[src/rtl/nat_arith_unit.sv]
// Registered natural-number arithmetic unit: 2N-bit add with carry, NxN multiply-add,
// and two-digit BCD-to-binary conversion, one cycle of latency, no backpressure.
module nat_arith_unit #(
  parameter int unsigned N = 4
) (
  input  logic             clock,
  input  logic             reset_,
  input  logic             in_valid,
  input  logic [1:0]       op,
  input  logic [2*N-1:0]   x,
  input  logic [2*N-1:0]   y,
  input  logic [N-1:0]     c,
  input  logic             c_in,
  output logic             out_valid,
  output logic [2*N-1:0]   r,
  output logic             c_out,
  output logic             ow,
  output logic             err
);

  localparam int unsigned W = 2 * N;

  localparam logic [1:0] OP_ADD     = 2'd0;
  localparam logic [1:0] OP_MULADD  = 2'd1;
  localparam logic [1:0] OP_BCD2BIN = 2'd2;

  logic         out_valid_d, out_valid_q;
  logic [W-1:0] r_d, r_q;
  logic         c_out_d, c_out_q;
  logic         ow_d, ow_q;
  logic         err_d, err_q;

  logic [W:0]   add_sum;
  logic [W-1:0] mul_sum;
  logic [N-1:0] tens;
  logic [N-1:0] units;
  logic [W-1:0] bcd_sum;
  logic         bcd_bad;

  // Datapaths for every op are evaluated in parallel; the select only picks one.
  always_comb begin
    add_sum = {1'b0, x} + {1'b0, y} + (W+1)'(c_in);
    mul_sum = W'(x[N-1:0]) * W'(y[N-1:0]) + W'(c);
    tens    = x[W-1:N];
    units   = x[N-1:0];
    bcd_sum = (W'(tens) << 3) + (W'(tens) << 1) + W'(units);
    bcd_bad = (tens > N'(9)) || (units > N'(9));
  end

  // Result registers hold when no request is accepted.
  always_comb begin
    out_valid_d = in_valid;
    r_d         = r_q;
    c_out_d     = c_out_q;
    ow_d        = ow_q;
    err_d       = err_q;
    if (in_valid) begin
      r_d     = '0;
      c_out_d = 1'b0;
      ow_d    = 1'b0;
      err_d   = 1'b0;
      case (op)
        OP_ADD: begin
          r_d     = add_sum[W-1:0];
          c_out_d = add_sum[W];
          ow_d    = (x[W-1] == y[W-1]) && (add_sum[W-1] != x[W-1]);
        end
        OP_MULADD: begin
          r_d = mul_sum;
        end
        OP_BCD2BIN: begin
          r_d   = bcd_sum;
          err_d = bcd_bad;
        end
        default: begin
          err_d = 1'b1;
        end
      endcase
    end
  end

  always_ff @(posedge clock or negedge reset_) begin
    if (!reset_) begin
      out_valid_q <= 1'b0;
      r_q         <= '0;
      c_out_q     <= 1'b0;
      ow_q        <= 1'b0;
      err_q       <= 1'b0;
    end else begin
      out_valid_q <= out_valid_d;
      r_q         <= r_d;
      c_out_q     <= c_out_d;
      ow_q        <= ow_d;
      err_q       <= err_d;
    end
  end

  assign out_valid = out_valid_q;
  assign r         = r_q;
  assign c_out     = c_out_q;
  assign ow        = ow_q;
  assign err       = err_q;

endmodule

[config.mk]
export PLATFORM = ihp-sg13g2
export DESIGN_NAME = nat_arith_unit
export DESIGN_NICKNAME = d
export VERILOG_FILES = /design/src/rtl/nat_arith_unit.sv
export SDC_FILE = /design/constraint.sdc
export NUM_CORES = 1
export LEC_CHECK = 0
export ABC_AREA = 1
export ABC_CLOCK_PERIOD_IN_PS = 3170
export BUFFER_PORTS_ARGS = -buffer_cell sg13g2_buf_2
export CORE_ASPECT_RATIO = 0.9
export CORE_UTILIZATION = 57
export DETAILED_ROUTE_END_ITERATION = 7
export GPL_TIMING_DRIVEN = 1
export PLACE_DENSITY = 0.83
export SYNTH_ARGS = -nofsm -noshare
export SYNTH_HDL_FRONTEND = slang
export SYNTH_SLANG_ARGS = --single-unit
export TNS_END_PERCENT = 10
[constraint.sdc]
create_clock -name clock -period 3.17 [get_ports clock]
set_input_delay 0.4755 -clock clock [delete_from_list [all_inputs] [get_ports clock]]
set_output_delay 0.4755 -clock clock [all_outputs]
set_load 0.02 [all_outputs]
==> qor.csv, run 1 <==
stage,metric,value,unit
status,status,finished clean,
worst_setup_path,critical path's slowest cell,nand3_1,
layout,"commonest non-fill, non-tap cells in the layout","51 x nand2_1, 37 x buf_2, 32 x inv_1",
worst_setup_path,Crit path buffers/inverters,3,
clock_tree,Clock Sinks,12,
sta,RSZ-0062 raised after global routing,false,
place,DP HPWL,4.74,mm
global_routing,vias in the first global route,1687,
sta,WHS,0.300,ns
layout,n_diodes,0,
sta,Slew headroom,91.1,%
worst_setup_path,"most used cell, CP",nand2_1,
worst_setup_path,R2R depth,2,
sta,Final Max Tran Viols,0,
logic_synthesis,Mapped Nets,286,
die,Die Area,11200,um^2
logic_synthesis,Yosys warning count,1,
worst_setup_path,Worst R2R Start,r[2]$_DFFE_PN0P_,
logic_synthesis,cell area after synthesis,2840,um^2
worst_setup_path,crit-path leading delay family,simple AND/OR/NAND/NOR gates,
flow_run,max-cap check violation count,0,
die,core footprint,4750,um^2
die,I/O pins,38,
worst_setup_path,crit path launch type,input pin,
sta,setup_tns,0,ns
min_path,WHS Endpoint,r[6]$_DFFE_PN0P_,
clock_tree,"Clk Latency, worst-skew pair",0.17,ns
sta,max-fanout violation count,0,
route,initial DRC count,105,
layout,share of cells above drive strength 1,19.7,%
sta,Slew @ Worst Pin,0.223,ns
power,Peak supply drop,1170,uV
place,Port Buffer Count,37,
worst_setup_path,Worst setup EP type,register,
min_path,Hold Crit Class,reg -> reg,
worst_setup_path,CP peak stage delay,0.13,ns
clock_tree,CTS root buf,buf_4,
clock_tree,TritonCTS clock tree,built,
route,Avg WL per Cell,18.5,um
route,Routed WL,5.55,mm
global_routing,pin count of the biggest net entering global routing,9,
power,overall power,0.000486,W
layout,Layout area overhead,12.8,%
sta,final setup vio count,0,
sta,final period utilization,61.5,%
sta,fmax,513,MHz
worst_setup_path,Worst Path Arrival,1.99,ns
layout,FILL cells,290,
clock_tree,PostCTS Resize Cnt,0,
route,Antenna Nets Post-Route,0,
worst_setup_path,crit path cell chain,"buf_2, nand2_1, nand3_1, nand2_1, nand2_1, nand2_1, nand2_1, nand2_1, nand2_1, nand2_1, nand2_1, nand2_1, nand2_1, nand2_1, inv_1, a21oi_1, inv_1, a21oi_1, o21ai_1, o21ai_1",
worst_setup_path,Worst Setup SP,x[0],
logic_synthesis,mean post-synth cell area,10.9,um^2
power,Pwr Density,152,nW/um^2
layout,"leading cell type in the layout, fill and taps excluded",nand2_1,
die,Starting Density,59.9,%
route,DRT Pass-1 Iters,4,
logic_synthesis,register area share after synthesis,20.7,%
worst_setup_path,reg-to-reg endpoint,r[2]$_DFFE_PN0P_,
sta,Setup Skew,0,ns
global_routing,Overall Global Routing Usage,6.93,%
route,Residual DRC,0,
worst_setup_path,CP Max Fanout,7,
clock_tree,Num CTS Buffers,3,
route,average vias per placed instance,5.60,
clock_tree,CTS Buffer Depth,2,
min_path,hold path startpoint,r[6]$_DFFE_PN0P_,
layout,final core occ,67.5,%
min_path,hold path cells,2,
route,via count,1681,
global_routing,initial antenna violation count,0,
logic_synthesis,post-synth cell types,24,
clock_tree,H-tree depth reported by CTS,1,
worst_setup_path,Crit Path Class,in -> reg,
logic_synthesis,Mapped Cells,260,
logic_synthesis,Yosys reg bits,12,
sta,final hold violation count,0,
die,row cnt,17,
worst_setup_path,FF-to-FF setup slack,2.73,ns
place,gpl congestion,0.518,
power,static leakage,104,nW
die,# Taps,0,
worst_setup_path,CP Data Required Time,3.21,ns
die,Die H,102,um
die,width of the die,109,um
clock_tree,clk slew on worst S/H paths,0.04,ns
sta,min Tclk post-route,1.95,ns
global_routing,first-pass GRT wire length,9.23,mm
global_routing,gr ovfl total,0,
clock_tree,# Post-CTS Setup Buffers,0,
clock_tree,Hold Buf Count CTS,0,
layout,nets@finish,328,
logic make-up after synthesis:
group / count (synthesis) / share of synthesized area, %
simple gates: 136 / 39.8
buf+inv: 39 / 8.49
xor+xnor: 30 / 15.3
flops: 12 / 20.7
compound gates: 43 / 15.7
state kept, by name, indices dropped and copies added (netlist names):
name       flops
err            1
c_out          1
ow             1
r              8
out_valid      1
report_power, final:
part | switching, W | total, W | internal [W]
Combinational | 0.000112 | 0.000191 | 0.0000788
Clock | 0.0000289 | 0.0000637 | 0.0000348
Sequential | 0.00000582 | 0.000231 | 0.000226
worst min-delay path, stage by stage, from the launching register on:
cell      delay [ns]
dfrbpq_1        0.18
nor2_1          0.05
a21oi_1         0.03
Yosys cell counts (all sizes together):
library cell | number | area share [%]
a21oi | 17 | 5.8
nand3b | 2 | 0.89
a22oi | 5 | 1.9
dfrbpq | 12 | 21
nand2b | 4 | 1.3
inv | 35 | 6.9
or2 | 3 | 0.96
nor2b | 7 | 2.2
a21o | 1 | 0.45
and2 | 5 | 1.6
xnor2 | 14 | 7.1
nor2 | 24 | 6.3
nand3 | 26 | 8.3
buf | 4 | 1.6
xor2 | 16 | 8.2
nand2 | 64 | 18
o21ai | 14 | 4.5
nor3 | 1 | 0.32
a221oi | 6 | 3.1
cell type report:
cell class / count / area [um^2] / share of cell area (%)
clock buffers: 3 / 43.5 / 1.36
inverters: 35 / 196 / 6.11
multi-input cells: 209 / 2010 / 62.8
flip-flops and latches: 12 / 588 / 18.3
repair buffers: 41 / 365 / 11.4
metal layers:
layer   share of wire [%]  up-vias  track usage [%]  wire, um
Metal2                 53      731             17.5      2930
Metal1                  -      927                -         -
Metal4                1.8        0                0        98
Metal5                  0        -                0         0
Metal3                 45       23             11.1      2520
how the worst max path moves through the flow:
| stage | depth (start not counted) | to | slack [ns] |
|---|---|---|---|
| 2_1_floorplan | 17 | r[7]$_DFFE_PN0P_ | 1.34 |
| 4_1_cts | 20 | ow$_DFFE_PN0P_ | 1.25 |
| 6_report | 20 | ow$_DFFE_PN0P_ | 1.22 |
| 3_3_place_gp | 20 | ow$_DFFE_PN0P_ | 1.10 |
| 3_5_place_dp | 20 | ow$_DFFE_PN0P_ | 1.08 |
| 5_1_grt | 20 | ow$_DFFE_PN0P_ | 1.01 |
metrics by stage:
step | cell area (um^2) | instances | setup WS [ns]
3_5_place_dp | 3160 | 297 | 1.08
4_1_cts | 3210 | 300 | 1.25
3_3_place_gp | 3160 | 297 | 1.10
5_1_grt | 3210 | 300 | 1.01
2_1_floorplan | 2840 | 260 | 1.34
6_report | 3210 | 300 | 1.22
(Power assumes the default switching activity.)
==> run 2: changes to the inputs <==
ABC_CLOCK_PERIOD_IN_PS = 1700   (was 3170)
CORE_UTILIZATION = 52   (was 57)
PLACE_DENSITY = 0.8   (was 0.83)
clock period = 1.7 ns   (was 3.17 ns; I/O delays follow)
==> qor.csv, run 2 (synthesis results as in run 1) <==
stage,metric,value,unit,change
worst_setup_path,Worst Path Arrival,1.68,ns,was 1.99 ns
worst_setup_path,CP Max Fanout,4,,was 7
global_routing,Overall Global Routing Usage,6.90,%,was 6.93%
clock_tree,CTS root buf,buf_4,,unchanged
clock_tree,CTS Buffer Depth,2,,unchanged
worst_setup_path,Worst Setup SP,y[2],,was x[0]
layout,FILL cells,302,,was 290
worst_setup_path,CP Data Required Time,1.75,ns,was 3.21 ns
die,# Taps,0,,unchanged
clock_tree,H-tree depth reported by CTS,1,,unchanged
place,DP HPWL,5.17,mm,was 4.74 mm
global_routing,vias in the first global route,1774,,was 1687
clock_tree,"Clk Latency, worst-skew pair",0.16,ns,was 0.17 ns
power,Peak supply drop,2530,uV,was 1170 uV
global_routing,pin count of the biggest net entering global routing,9,,unchanged
die,Die Area,11900,um^2,was 11200 um^2
route,Routed WL,6.04,mm,was 5.55 mm
sta,Slew headroom,91.7,%,was 91.1%
clock_tree,Clock Sinks,12,,unchanged
route,via count,1815,,was 1681
route,average vias per placed instance,5.16,,was 5.60
layout,n_diodes,0,,unchanged
layout,"commonest non-fill, non-tap cells in the layout","52 x buf_1, 45 x nand2_1, 36 x buf_2",,"was 51 x nand2_1, 37 x buf_2, 32 x inv_1"
layout,max reg flops,8,,unchanged
layout,Layout area overhead,31.5,%,was 12.8%
place,gpl congestion,0.470,,was 0.518
worst_setup_path,crit path cell chain,"buf_16, nand2_2, inv_2, nand2_2, nand3_1, nand3_1, nand3_1, buf_1, nand3_1, nand3_1, nand3_1, nand2_1, nand3_1, nand2_2, nand2_2, nand2_2, nand2_2, nand2_2, nand2_2, a21oi_2",,"was buf_2, nand2_1, nand3_1, nand2_1, nand2_1, nand2_1, nand2_1, nand2_1, nand2_1, nand2_1, nand2_1, nand2_1, nand2_1, nand2_1, inv_1, a21oi_1, inv_1, a21oi_1, o21ai_1, o21ai_1"
worst_setup_path,Crit path buffers/inverters,3,,unchanged
layout,share of cells above drive strength 1,20.2,%,was 19.7%
worst_setup_path,Worst setup EP type,register,,unchanged
sta,post-route setup slack,0.0698,ns,was 1.22 ns
die,I/O pins,38,,unchanged
place,dpl cells,345,,was 297
route,initial DRC count,78,,was 105
worst_setup_path,Crit path depth,20,,unchanged
die,row cnt,18,,was 17
status,status,finished clean,,unchanged
global_routing,initial antenna violation count,0,,unchanged
global_routing,first-pass GRT wire length,9.62,mm,was 9.23 mm
worst_setup_path,R2R depth,2,,unchanged
worst_setup_path,crit-path leading delay family,simple AND/OR/NAND/NOR gates,,unchanged
route,Avg WL per Cell,17.2,um,was 18.5 um
clock_tree,TritonCTS clock tree,built,,unchanged
worst_setup_path,critical path's slowest cell,nand3_1,,unchanged
sta,min Tclk post-route,1.63,ns,
worst_setup_path,Crit Path Class,in -> reg,,unchanged
clock_tree,Num CTS Buffers,3,,unchanged
power,Pwr Density,260,nW/um^2,was 152 nW/um^2
worst_setup_path,CP peak stage delay,0.12,ns,was 0.13 ns
worst_setup_path,"most used cell, CP",nand2_2,,was nand2_1
worst_setup_path,crit path launch type,input pin,,unchanged
route,DRT Pass-1 Iters,4,,unchanged
layout,post-route cell area,3740,um^2,was 3210 um^2
sta,final period utilization,95.9,%,
sta,max-fanout violation count,0,,unchanged
sta,Final Max Tran Viols,0,,unchanged
power,static leakage,112,nW,was 104 nW
clock_tree,clk slew on worst S/H paths,0.04,ns,about the same
route,Antenna Nets Post-Route,0,,unchanged
layout,nets@finish,380,,was 328
sta,WHS,0.289,ns,was 0.300 ns
sta,final setup vio count,0,,unchanged
place,Port Buffer Count,37,,unchanged
sta,final hold violation count,0,,unchanged
flow_run,max-cap check violation count,0,,unchanged
route,Residual DRC,0,,unchanged
place,Placed Area,3530,um^2,was 3160 um^2
worst_setup_path,Worst R2R Start,r[2]$_DFFE_PN0P_,,unchanged
sta,Setup Skew,0,ns,unchanged
min_path,Hold Crit Class,in -> async,,was reg -> reg
die,Starting Density,54.1,%,was 59.9%
place,Setup WS pre-CTS,-0.131,ns,was 1.08 ns
sta,Slew @ Worst Pin,0.208,ns,was 0.223 ns
die,width of the die,113,um,was 109 um
layout,final non-filler cell total,352,,was 300
sta,fmax,613,MHz,
layout,"leading cell type in the layout, fill and taps excluded",buf_1,,was nand2_1
die,Die H,105,um,was 102 um
sta,RSZ-0062 raised after global routing,true,,was false
global_routing,gr ovfl total,0,,unchanged
die,core footprint,5260,um^2,was 4750 um^2
[run 2: path summary, 6_finish.rpt]
kind                               endpoint  slack, ns
max in group asynchronous  r[2]$_DFFE_PN0P_       1.13
hold reg to reg              ow$_DFFE_PN0P_       0.29
setup / recovery           r[7]$_DFFE_PN0P_       0.07
min in group clock           ow$_DFFE_PN0P_       0.29
hold / removal             r[7]$_DFFE_PN0P_       0.29
setup reg to reg           r[2]$_DFFE_PN0P_       1.27
[run 2: layer usage]
layer   GRT usage, %  up-vias  wire, um
Metal3          11.3       25      2650
Metal1             -     1033         -
Metal5             0        -         0
Metal2          17.0      757      3300
Metal4             0        0        91
[run 2: area by class of cell]
class,count,area (um^2),area share [%]
Multi-Input combinational cell,209,2050,54.7
Timing Repair Buffer,93,865,23.1
Sequential cell,12,588,15.7
Inverter,35,196,5.24
Clock buffer,3,43.5,1.16
[run 2: report_power, final]
part / switching, W / internal [W] / total [W]
Clock: 0.0000508 / 0.0000647 / 0.000116
Combinational: 0.000230 / 0.000196 / 0.000426
Sequential: 0.0000101 / 0.000421 / 0.000431
Total: 0.000291 / 0.000681 / 0.000972
[run 2: worst reg2reg max path, delay by kind of cell (launching register included)]
kind               cells  stage delay, ns
DFF                    1            0.19
and+or+nand+nor        1            0.06
AOI/OAI and AO/OA      1            0.05
[run 2: through the flow]
step | util (%) | total power [W] | setup TNS, ns
detailed placement | 67.2 | 0.000838 | -0.647
CTS | 68.0 | 0.000954 | 0
floorplan | - | 0.000685 | 0
global route | 71.1 | 0.00103 | -0.292
finish | 71.1 | 0.000972 | 0
global placement | 67.2 | 0.000827 | -0.308
[run 2: repair_timing]
item | 4_1_cts | 5_1_grt
hold endpoints to repair | 0 | 0
setup endpoints to repair | 0 | 7
hold buffers | 0 | 0
setup buffers | 0 | 4
resized for setup | 0 | 16
==> run 3: changes to the inputs <==
ABC_CLOCK_PERIOD_IN_PS = 1480   (was 1700)
clock period = 1.48 ns   (was 1.7 ns; I/O delays follow)
==> qor.csv, run 3 (synthesis results as in run 1) <==
stage,metric,value,unit,change
sta,final hold violation count,0,,unchanged
power,overall power,0.00118,W,was 0.000972 W
place,Placed Area,3730,um^2,was 3530 um^2
layout,final core occ,78.1,%,was 71.1%
place,Port Buffer Count,37,,unchanged
sta,Slew @ Worst Pin,0.244,ns,was 0.208 ns
sta,Setup Skew,0,ns,unchanged
die,Die Area,11900,um^2,unchanged
sta,max-fanout violation count,0,,unchanged
route,Antenna Nets Post-Route,0,,unchanged
worst_setup_path,Worst Path Arrival,1.70,ns,was 1.68 ns
sta,Final Max Tran Viols,0,,unchanged
power,static leakage,97.8,nW,was 112 nW
clock_tree,TritonCTS clock tree,built,,unchanged
worst_setup_path,Worst setup EP type,register,,unchanged
layout,post-route cell area,4100,um^2,was 3740 um^2
layout,max reg flops,8,,unchanged
sta,setup_tns,-0.811,ns,was 0 ns
global_routing,initial antenna violation count,0,,unchanged
route,Avg WL per Cell,17.8,um,was 17.2 um
sta,fmax,600,MHz,
place,dpl cells,372,,was 345
route,average vias per placed instance,5.24,,was 5.16
global_routing,Overall Global Routing Usage,8.24,%,was 6.90%
status,status,finished with violations,,was finished clean
clock_tree,"Clk Latency, worst-skew pair",0.16,ns,about the same
layout,"leading cell type in the layout, fill and taps excluded",buf_1,,unchanged
die,I/O pins,38,,unchanged
status,failing checks,setup timing,,
die,# Taps,0,,unchanged
die,row cnt,18,,unchanged
flow_run,max-cap check violation count,0,,unchanged
global_routing,first-pass GRT wire length,11.4,mm,was 9.62 mm
sta,RSZ-0062 raised after global routing,true,,unchanged
min_path,Hold Crit Class,in -> reg,,was in -> async
clock_tree,clk slew on worst S/H paths,0.04,ns,about the same
sta,post-route setup slack,-0.186,ns,was 0.0698 ns
min_path,hold path cells,3,,
route,initial DRC count,118,,was 78
global_routing,pin count of the biggest net entering global routing,9,,unchanged
layout,Layout area overhead,44.4,%,was 31.5%
worst_setup_path,CP Data Required Time,1.52,ns,was 1.75 ns
sta,Slew headroom,90.3,%,was 91.7%
place,gpl congestion,0.495,,was 0.470
global_routing,gr ovfl total,0,,unchanged
die,Die H,105,um,unchanged
sta,final setup vio count,8,,was 0
place,DP HPWL,5.57,mm,was 5.17 mm
power,Peak supply drop,2120,uV,was 2530 uV
clock_tree,CTS root buf,buf_4,,unchanged
clock_tree,H-tree depth reported by CTS,1,,unchanged
route,Residual DRC,0,,unchanged
layout,final non-filler cell total,394,,was 352
layout,"commonest non-fill, non-tap cells in the layout","94 x buf_1, 43 x nand2_1, 35 x buf_2",,"was 52 x buf_1, 45 x nand2_1, 36 x buf_2"
sta,min Tclk post-route,1.67,ns,
sta,final period utilization,113,%,
die,width of the die,113,um,unchanged
layout,share of cells above drive strength 1,19.5,%,was 20.2%
route,DRT Pass-1 Iters,4,,unchanged
power,Pwr Density,288,nW/um^2,was 260 nW/um^2
worst_setup_path,Crit Path Class,in -> reg,,unchanged
clock_tree,Clock Sinks,12,,unchanged
worst_setup_path,R2R depth,2,,unchanged
worst_setup_path,CP Max Fanout,5,,was 4
layout,FILL cells,263,,was 302
route,via count,2064,,was 1815
die,Starting Density,54.1,%,unchanged
die,core footprint,5260,um^2,unchanged
worst_setup_path,crit path launch type,input pin,,unchanged
route,Routed WL,7.01,mm,was 6.04 mm
global_routing,vias in the first global route,1985,,was 1774
clock_tree,CTS Buffer Depth,2,,unchanged
layout,n_diodes,0,,unchanged
clock_tree,Num CTS Buffers,3,,unchanged
layout,nets@finish,422,,was 380
[run 3: report_power, final]
| part | switching (W) | internal (W) |
|---|---|---|
| Combinational | 0.000291 | 0.000263 |
| Sequential | 0.0000111 | 0.000484 |
| Clock | 0.0000575 | 0.0000743 |
[run 3: area by class of cell]
class,count,area (um^2),share of cell area (%)
clock buffers,3,43.5,1.06
inverters,35,198,4.82
repair buffers,135,1210,29.4
multi-input cells,209,2070,50.4
flip-flops and latches,12,588,14.3
[run 3: per-layer routing]
layer	GRT usage (%)	share of wire [%]	wire length, um	vias up
Metal5	0	0	0	-
Metal4	0.693	6.3	440	0
Metal3	10.8	38	2690	73
Metal2	23.2	55	3880	872
Metal1	-	-	-	1119
[run 3: through the flow]
step,hold slack [ns],setup WS [ns]
global route,0.284,-0.318
CTS,0.266,-0.0926
detailed placement,0.284,-0.358
floorplan,0.254,-0.0382
global placement,0.280,-0.255
finish,0.272,-0.186
[run 3: repair_timing]
action | in CTS | in global routing
endpoints found under the setup margin | 7 | 8
gates resized for setup | 13 | 10
setup buffers | 17 | 3
pin swaps | 12 | 9
hold buffers | 0 | 0
[run 3: worst max-delay path: stages]
cell and delay (ns):
buf_16 0.05, nand2_2 0.07, inv_2 0.04, nand2_2 0.08, nand3_1 0.08, nand3_1 0.14
nand3_1 0.10, buf_1 0.08, nand3_1 0.07, nand3_1 0.06, nand3_1 0.15, nand2_2 0.06
buf_1 0.08, buf_1 0.08, buf_2 0.08, a21oi_1 0.06, nand3b_1 0.10, a22oi_1 0.08
[run 3: path summary, 6_finish.rpt]
check                                  from                to  slack [ns]
min in group asynchronous            reset_  r[5]$_DFFE_PN0P_        0.31
setup reg to reg           r[0]$_DFFE_PN0P_  r[0]$_DFFE_PN0P_        1.04
setup / recovery                       x[0]  r[4]$_DFFE_PN0P_       -0.19
hold reg to reg            r[2]$_DFFE_PN0P_  r[2]$_DFFE_PN0P_        0.29
hold / removal                        op[1]   err$_DFFE_PN0P_        0.27
max in group asynchronous            reset_    ow$_DFFE_PN0P_        0.95
